### src/rtl/uart_pkg.sv
// Shared UART constants and types for the RX and TX buffering blocks.
// Latency: n/a (declarations only).
// Backpressure: n/a.
package uart_pkg;

   localparam int UART_WIDTH         = 8;
   localparam int RX_FIFO_DEPTH_LOG2 = 4;
   localparam int TX_FIFO_DEPTH_LOG2 = 4;

   typedef logic [UART_WIDTH-1:0] uart_char_t;

endpackage

### src/rtl/uart_rx_fifo_if.sv
// Bundle of the UART-side handshake and CPU-side read/status signals of the RX buffer.
// Latency: n/a (wiring only).
// Backpressure: n/a; "slave" is the buffer's view, "master" is the UART + CPU environment.
// Signals: uart_full/uart_dout/uart_rd (UART handshake), rd_en/rd_data (FWFT pop),
//          empty/fifo_full/level/overflow (status), clr_ovf/flush (control).
interface uart_rx_fifo_if
   import uart_pkg::*;
#(
   parameter int DEPTH_LOG2 = RX_FIFO_DEPTH_LOG2,
   parameter int WIDTH      = UART_WIDTH
);

   logic                  uart_full;
   logic [WIDTH-1:0]      uart_dout;
   logic                  uart_rd;
   logic                  rd_en;
   logic [WIDTH-1:0]      rd_data;
   logic                  empty;
   logic                  fifo_full;
   logic [DEPTH_LOG2:0]   level;
   logic                  overflow;
   logic                  clr_ovf;
   logic                  flush;

   modport master (
      output uart_full, uart_dout, rd_en, clr_ovf, flush,
      input  uart_rd, rd_data, empty, fifo_full, level, overflow
   );

   modport slave (
      input  uart_full, uart_dout, rd_en, clr_ovf, flush,
      output uart_rd, rd_data, empty, fifo_full, level, overflow
   );

endinterface

### src/rtl/sync_fifo.sv
// Generic single-clock first-word-fall-through FIFO with flush, level, empty and full.
// Latency: a push is visible at pop_dat/empty the cycle after the push edge.
// Backpressure: a push while full is accepted only if a pop frees a slot that cycle, else it is refused (drop).
// Ports: clk, rst (sync, active-high); push/push_dat; pop/pop_dat; flush;
//        empty, full, level (registered); drop (combinational, push refused this cycle).
module sync_fifo #(
   parameter int DEPTH_LOG2 = 4,
   parameter int WIDTH      = 8
) (
   input  logic                clk,
   input  logic                rst,
   input  logic                push,
   input  logic [WIDTH-1:0]    push_dat,
   input  logic                pop,
   input  logic                flush,
   output logic [WIDTH-1:0]    pop_dat,
   output logic                empty,
   output logic                full,
   output logic [DEPTH_LOG2:0] level,
   output logic                drop
);

   localparam int DEPTH = 1 << DEPTH_LOG2;

   typedef logic [DEPTH_LOG2-1:0] ptr_t;
   typedef logic [DEPTH_LOG2:0]   lvl_t;

   localparam ptr_t PTR_ONE = ptr_t'(1);
   localparam lvl_t LVL_ONE = lvl_t'(1);
   localparam lvl_t LVL_MAX = lvl_t'(DEPTH);

   logic [WIDTH-1:0] mem [DEPTH];
   ptr_t             wptr;
   ptr_t             rptr;
   logic             pop_ok;
   logic             push_ok;
   lvl_t             lvl_nxt;

   // A pop while full frees the slot the same-cycle push lands in.
   always_comb begin
      pop_ok  = pop & ~empty;
      push_ok = push & (~full | pop_ok);
      drop    = push & ~flush & ~push_ok;
      lvl_nxt = level;
      case ({push_ok, pop_ok})
         2'b10:   lvl_nxt = level + LVL_ONE;
         2'b01:   lvl_nxt = level - LVL_ONE;
         default: lvl_nxt = level;
      endcase
   end

   always_ff @(posedge clk) begin
      if (rst || flush) begin
         wptr  <= '0;
         rptr  <= '0;
         level <= '0;
         empty <= 1'b1;
         full  <= 1'b0;
      end else begin
         if (push_ok) wptr <= wptr + PTR_ONE;
         if (pop_ok)  rptr <= rptr + PTR_ONE;
         level <= lvl_nxt;
         empty <= (lvl_nxt == '0);
         full  <= (lvl_nxt == LVL_MAX);
      end
   end

   // Storage is deliberately left out of reset.
   always_ff @(posedge clk) begin
      if (push_ok && !flush) mem[wptr] <= push_dat;
   end

   assign pop_dat = mem[rptr];

endmodule

### src/rtl/uart_rx_fifo.sv
// Drains the UART receiver into a FWFT FIFO for the CPU, with sticky overflow reporting.
// Latency: byte captured at edge N is poppable (empty=0) after edge N; uart_rd pulses after edge N.
// Backpressure: none toward the UART (always drained); a byte arriving while full is dropped and flagged.
// Ports: clk, rst (sync, active-high); bus (uart_rx_fifo_if.slave) carrying the UART
//        handshake, the CPU pop port, status and the flush/clr_ovf controls.
module uart_rx_fifo
   import uart_pkg::*;
#(
   parameter int DEPTH_LOG2 = RX_FIFO_DEPTH_LOG2,
   parameter int WIDTH      = UART_WIDTH
) (
   input  logic           clk,
   input  logic           rst,
   uart_rx_fifo_if.slave  bus
);

   logic cap;
   logic drop;

   // The UART keeps full high for one cycle after our read strobe, so the
   // strobe itself masks that cycle and prevents a double capture.
   assign cap = bus.uart_full & ~bus.uart_rd;

   sync_fifo #(
      .DEPTH_LOG2 (DEPTH_LOG2),
      .WIDTH      (WIDTH)
   ) u_fifo (
      .clk      (clk),
      .rst      (rst),
      .push     (cap),
      .push_dat (bus.uart_dout),
      .pop      (bus.rd_en),
      .flush    (bus.flush),
      .pop_dat  (bus.rd_data),
      .empty    (bus.empty),
      .full     (bus.fifo_full),
      .level    (bus.level),
      .drop     (drop)
   );

   // uart_rd pulses for every capture, including dropped or flushed bytes.
   // An overflow in the same cycle as clr_ovf keeps the flag set.
   always_ff @(posedge clk) begin
      if (rst) begin
         bus.uart_rd  <= 1'b0;
         bus.overflow <= 1'b0;
      end else begin
         bus.uart_rd <= cap;
         if (drop)             bus.overflow <= 1'b1;
         else if (bus.clr_ovf) bus.overflow <= 1'b0;
      end
   end

endmodule

### src/flat_wrapper.sv
// flat-port wrapper written by rule: the top's interface ports become plain ports
module uart_rx_fifo_flat import uart_pkg::*;
#(
   parameter int DEPTH_LOG2 = RX_FIFO_DEPTH_LOG2,
   parameter int WIDTH      = UART_WIDTH
)
  (clk, rst, bus_uart_full, bus_uart_dout, bus_rd_en, bus_clr_ovf, bus_flush, bus_uart_rd, bus_rd_data, bus_empty, bus_fifo_full, bus_level, bus_overflow);
  uart_rx_fifo_if #(.DEPTH_LOG2(DEPTH_LOG2), .WIDTH(WIDTH)) bus_i ();
  input  logic clk;
  input  logic rst;
  input wire logic [$bits(bus_i.uart_full)-1:0] bus_uart_full;
  input wire logic [$bits(bus_i.uart_dout)-1:0] bus_uart_dout;
  input wire logic [$bits(bus_i.rd_en)-1:0] bus_rd_en;
  input wire logic [$bits(bus_i.clr_ovf)-1:0] bus_clr_ovf;
  input wire logic [$bits(bus_i.flush)-1:0] bus_flush;
  output wire logic [$bits(bus_i.uart_rd)-1:0] bus_uart_rd;
  output wire logic [$bits(bus_i.rd_data)-1:0] bus_rd_data;
  output wire logic [$bits(bus_i.empty)-1:0] bus_empty;
  output wire logic [$bits(bus_i.fifo_full)-1:0] bus_fifo_full;
  output wire logic [$bits(bus_i.level)-1:0] bus_level;
  output wire logic [$bits(bus_i.overflow)-1:0] bus_overflow;
  assign bus_i.uart_full = bus_uart_full;
  assign bus_i.uart_dout = bus_uart_dout;
  assign bus_i.rd_en = bus_rd_en;
  assign bus_i.clr_ovf = bus_clr_ovf;
  assign bus_i.flush = bus_flush;
  assign bus_uart_rd = bus_i.uart_rd;
  assign bus_rd_data = bus_i.rd_data;
  assign bus_empty = bus_i.empty;
  assign bus_fifo_full = bus_i.fifo_full;
  assign bus_level = bus_i.level;
  assign bus_overflow = bus_i.overflow;
  uart_rx_fifo #(.DEPTH_LOG2(DEPTH_LOG2), .WIDTH(WIDTH)) u_core (.clk(clk), .rst(rst), .bus(bus_i));
endmodule
### config.mk
export PLATFORM = ihp-sg13g2
export DESIGN_NAME = uart_rx_fifo_flat
export DESIGN_NICKNAME = d
export VERILOG_FILES = /design/src/rtl/uart_pkg.sv /design/src/rtl/uart_rx_fifo_if.sv /design/src/rtl/sync_fifo.sv /design/src/rtl/uart_rx_fifo.sv /design/src/flat_wrapper.sv
export SDC_FILE = /design/constraint.sdc
export NUM_CORES = 1
export LEC_CHECK = 0
export ABC_AREA = 1
export BUFFER_PORTS_ARGS = -buffer_cell sg13g2_buf_2
export CAP_MARGIN = 20
export CORE_AREA = 18 18 213 216
export DETAILED_ROUTE_END_ITERATION = 10
export DIE_AREA = 0 0 231 234
export GPL_TIMING_DRIVEN = 0
export HOLD_SLACK_MARGIN = 0.12
export PLACE_DENSITY_LB_ADDON = 0.15
export SLEW_MARGIN = 20
export SYNTH_ARGS = -nofsm -noshare
export SYNTH_HDL_FRONTEND = slang
export SYNTH_SLANG_ARGS = --single-unit
### constraint.sdc
create_clock -name clk -period 1.35 [get_ports clk]
set_input_delay 0.0675 -clock clk [delete_from_list [all_inputs] [get_ports clk]]
set_output_delay 0.0675 -clock clk [all_outputs]
set_load 0.02 [all_outputs]
After elaboration in Yosys (flattened, before gate mapping)
Memory sizes are Yosys's and may differ from the RTL's. A register that Yosys moved wholly into a read port is not among the register bits.
Cells that the tools add are included.

word-level totals
  register bits after elaboration = 17
  bits in writable memories = 128
  output and inout bits = 17
  logic and storage cells = 38
  memories kept = 1

memory list
  name               words  width  read ports  clocked after memory_dff  write ports  RTL line         text
  u_core.u_fifo.mem  16     8      1           1                         1            sync_fifo.sv:32  logic [WIDTH-1:0] mem [DEPTH];

operators by class
  $add $sub $neg = 4
  equality and inequality tests = 3
  muxes and demuxes = 7
  bitwise logic cells = 11
  reductions and logical operators = 5

operators with widths
  operator                                              count
  case mux 5 bit (2 select lines)                       1
  adder 4 x 1 -> 4 bit (second input constant)          2
  two-way mux 4 bit                                     2
  adder 5 x 1 -> 5 bit (second input constant)          1
  AND 1 bit                                             5
  equality test 5 bit (second input constant)           1
  zero test 5 bit                                       1
  inverter 1 bit                                        5
  subtractor 5 x 1 -> 5 bit (second input constant)     1
  two-way mux 1 bit                                     4
  equality test 2 x 1 -> 1 bit (second input constant)  1
  equality test 2 bit (second input constant)           1
  nonzero test 2 bit                                    1
  logical AND 1 bit                                     1
  zero test 1 bit                                       1
  logical OR 1 bit                                      1
  OR 1 bit                                              1

Depth between registers and ports, before layout
  depth after elaboration = 7
  mapped depth = 14
  mapped depth without buffers = 12

Cells and area by module
From an unflattened synthesis, not the netlist that was laid out.

unflattened totals
  cell total of the unflattened synthesis = 862
  area total of the unflattened synthesis = 13524.3 sq um

modules (own cells, without submodules)
  module        times used  cells each  area each (sq um)
  sync_fifo     1           852         13346.5
  uart_rx_fifo  1           10          177.8

Least setup slack after synthesis
Ideal clock, no wire load.

  path type = register to register
  from = register u_core.u_fifo.empty
  to = memory u_core.u_fifo.mem[6][7]
  setup time = 0.128 ns
  arrival time = 1.120 ns
  required time = 1.222 ns
  path slack = 0.102 ns
  stages on the path, launching flop included = 11
  buffers on the path = 2
  period minus slack after synthesis = 1.248 ns
  path through = dfrbpq_1 -> nor2_2 -> nor2_2 -> nor2_2 -> inv_4 -> nor2_2 -> and3_1 -> buf_8 -> nand2_2 -> buf_8 -> o21ai_1

between the ends
  word-level cells in the longest chain between the ends = 7

ends and longest elaborated chain
  item                                     RTL line         text
  start, declared                          sync_fifo.sv:17  output logic empty,
  start signal, assigned                   sync_fifo.sv:63  empty <= (lvl_nxt == '0);
  inverter 1 bit                           sync_fifo.sv:41  pop_ok = pop & ~empty;
  AND 1 bit                                sync_fifo.sv:41
  OR 1 bit                                 sync_fifo.sv:42  push_ok = push & (~full | pop_ok);
  AND 1 bit                                sync_fifo.sv:42
  logical AND 1 bit                        sync_fifo.sv:70  if (push_ok && !flush) mem[wptr] <= push_dat;
  two-way mux 1 bit                        sync_fifo.sv:70
  two-way mux 1 bit (implied by the code)  sync_fifo.sv:70
  end, declared                            sync_fifo.sv:32

No other way between the ends.

==> flow_summary.ini <==
[placement]
io_buffers = 30
place.gp.congestion = 0.470
dp.cells = 1064
pre_cts_ws_ns = -0.452
placed_area_um2 = 14800
hpwl_um = 24800

[critical_path]
worstPathRequired_ns = 1.28
worstPathArrival_ns = 1.54
startpoint_type = register
critPathCaptureType = output port
timing.rr.start = u_core.u_fifo.empty
critPathKind = register to output port
crit_fanout = 8

[layout]
fill_cells = 2200
utilization_pct = 50.8
antenna_cells = 0
syn_to_final_growth_pct = 48.3
instances_no_fill = 1225
nNetsFinal = 1230
drive_gt1_share_pct = 22.4
final_cell_area_um2 = 19400

[outcome]
failed_checks = fanout limit, setup timing
status = finished, violations left

[timing]
min_period_over_period_pct = 119
final_hold_viol_count = 0
whs_ns = 0.135
min_period_ns = 1.60
max_slew.worst_pin.slew_ns = 0.368
slew_headroom_pct = 85.3
final.setup_skew_ns = 0.0142
fin_setup_tns_ns = -4.90
slew_viol_final = 0
timing.final.ws_setup_ns = -0.253
drv_fanout = 1
final-setup-viol-count = 81
fmax_ghz = 0.624
rsz0062_at_grt = yes

[synth]
synth_cells = 838
synth.largest_area_cell = dfrbpq_1
avgSynthCellArea_um2 = 15.6
yosys_warnings = 1
synth-simple-area-share_pct = 18.9
synth_xor_area_share_pct = 0.776
ys.flop_type = dfrbpq_1
netlist_area_um2 = 13100
synth.mux.area_fraction_pct = 0
synth-compound-area-share_pct = 17.2
synth_comb_area_leader = simple AND/OR/NAND/NOR gates
synth_top_area_share_pct = 55.7
synth_cell_types = 28
ys_top_cells_by_area = dfrbpq_1 (56%), o21ai_1 (13%), nand2_1 (9.8%)
yosysSeqAreaShare_pct = 55.7
ys_ff_latch = 149

[die]
ioPinCount = 31
die_h_um = 234
n_tap_cell = 0
die_w_um = 231
initial_utilization_pct = 34.3
fp-row-count = 52
core_area_um2 = 38200
die-area_um2 = 54100

[clock_network]
cts_tree = done
htree_num_levels = 5
cts.sinks = 149
clock_latency_ns = 0.38
clk_pin_slew_worst_paths_ns = 0.02
numCtsBuffers = 49
root_buffer = buf_8
clk_path_buf_depth = 3

[grt]
grt_pass1_vias = 6651
grt_pass1_wl_um = 49200
grt_overflow_total = 0
grt_use_total_pct = 8.32
grt_max_degree = 17
antenna_found_initial = 0

[route]
via_per_inst = 5.57
firstDrtPassIters = 5
wl_um = 34600
drc = 0
wl_metal2_um = 17100
drtIter0Drc = 398
wl_metal4_um = 1310
final_antenna_net_count = 0
vias = 6826
drt-wirelength-per-cell_um = 28.3
wl_metal3_um = 16200

[power]
finalPower_mw = 12.0
power_density_nw_per_um2 = 617
vdd_drop_max_v = 0.0140
p_leak_nw = 1320

[hold_path]
worstHoldPathType = primary input to register
hp-start = bus_rd_en

[job]
maxCapViolations = 0
[layout make-up]
class                   instances  area, um2  share of cell area [%]
tie cells                     149       1080                    5.57
flip-flops and latches        149       7300                    37.6
repair buffers                183       2990                    15.4
clock inverters                11       59.9                   0.308
inverters                      70        419                    2.16
plain buffers                  55       1050                    5.41
clock buffers                  49       1500                    7.74
multi-input cells             559       5020                    25.9
[per-layer routing]
layer,GRT usage [%],up-vias,share of wire (%)
Metal1,-,3520,-
Metal2,19.3,3134,49
Metal3,14.2,166,47
Metal4,0.285,6,3.8
Metal5,0,-,0.11
[worst paths after layout]
| kind | to | slack, ns | cells past startpoint |
|---|---|---|---|
| min reg2reg | u_core.u_fifo.rptr[3] | 0.28 | 1 |
| max reg2reg | u_core.u_fifo.mem[9][4] | -0.12 | 12 |
| max | bus_rd_data[7] | -0.25 | 8 |
| min | register | 0.14 | 7 |
[cell usage after synthesis, types with 5 or more instances]
| library cell | n |
|---|---|
| dfrbpq_1 | 149 |
| buf_4 | 5 |
| a22oi_1 | 7 |
| nand2_1 | 177 |
| buf_1 | 41 |
| buf_2 | 7 |
| o21ai_1 | 183 |
| and2_1 | 6 |
| inv_1 | 68 |
| a21oi_1 | 55 |
| xnor2_1 | 7 |
| nand2_2 | 14 |
| nor3_1 | 8 |
| nand3_1 | 56 |
| nor2_1 | 23 |
| nor2_2 | 6 |
| nand2b_1 | 8 |
| buf_8 | 6 |
[layout by cell type, fill, tap and decap left out]
master         count
a21oi_1           40
a21oi_2           16
dfrbpq_1         147
inv_4              4
nand2_1          151
a22oi_1            7
dfrbpq_2           2
inv_2              2
xnor2_1            7
nand2b_1           8
buf_16            47
nor3_2             1
inv_1             74
or2_1              1
tiehi            149
nor3_1             7
nor2b_1            2
buf_8             85
and2_1             6
o21ai_1          183
buf_2             54
nor4_2             1
nand3_1           56
dlygate4sd3_1     12
inv_8              1
nand4_1            1
and3_1             1
buf_4             10
nand2_2           40
nand3b_1           1
nor2_2            10
nor2_1            19
buf_1             79
nor2b_2            1
[critical path: stages, from the launching register on]
cell      delay, ns
dfrbpq_2       0.22
buf_8          0.11
buf_8          0.08
buf_16         0.07
o21ai_1        0.09
nand3_1        0.17
and2_1         0.13
a22oi_1        0.13
buf_2          0.14
[repair_timing]
| item | 4_1_cts | 5_1_grt |
|---|---|---|
| pin swaps | 38 | 47 |
| resized for setup | 142 | 172 |
| hold buffers | 12 | 0 |
| setup buffers | 33 | 64 |
| gates cloned | 0 | 0 |
| setup endpoints to repair | 127 | 134 |
| hold endpoints to repair | 59 | 0 |
[registers in the layout, summed over array words and instances, names as in the netlist, named ones only]
signal,cells
u_core.u_fifo.wptr,4
u_core.u_fifo.empty,1
u_core.u_fifo.level,5
u_core.bus.overflow,1
u_core.bus.uart_rd,1
u_core.u_fifo.mem,128
u_core.u_fifo.rptr,4
u_core.u_fifo.full,1
[power breakdown]
| group | total (mW) | internal, mW | switching [mW] |
|---|---|---|---|
| sequential | 6.22 | 6.16 | 0.0613 |
| combinational | 0.629 | 0.248 | 0.381 |
| clock | 5.14 | 3.54 | 1.60 |
[logic make-up (layout without fill, tap and decap cells)]
family | Yosys count | count (layout)
AND/OR/NAND/NOR | 306 | 306
buffers and inverters | 129 | 368
flip-flops | 149 | 149
XOR/XNOR | 7 | 7
AO/OA/AOI/OAI | 246 | 246
other | 1 | 149
(Power assumes the default switching activity.)
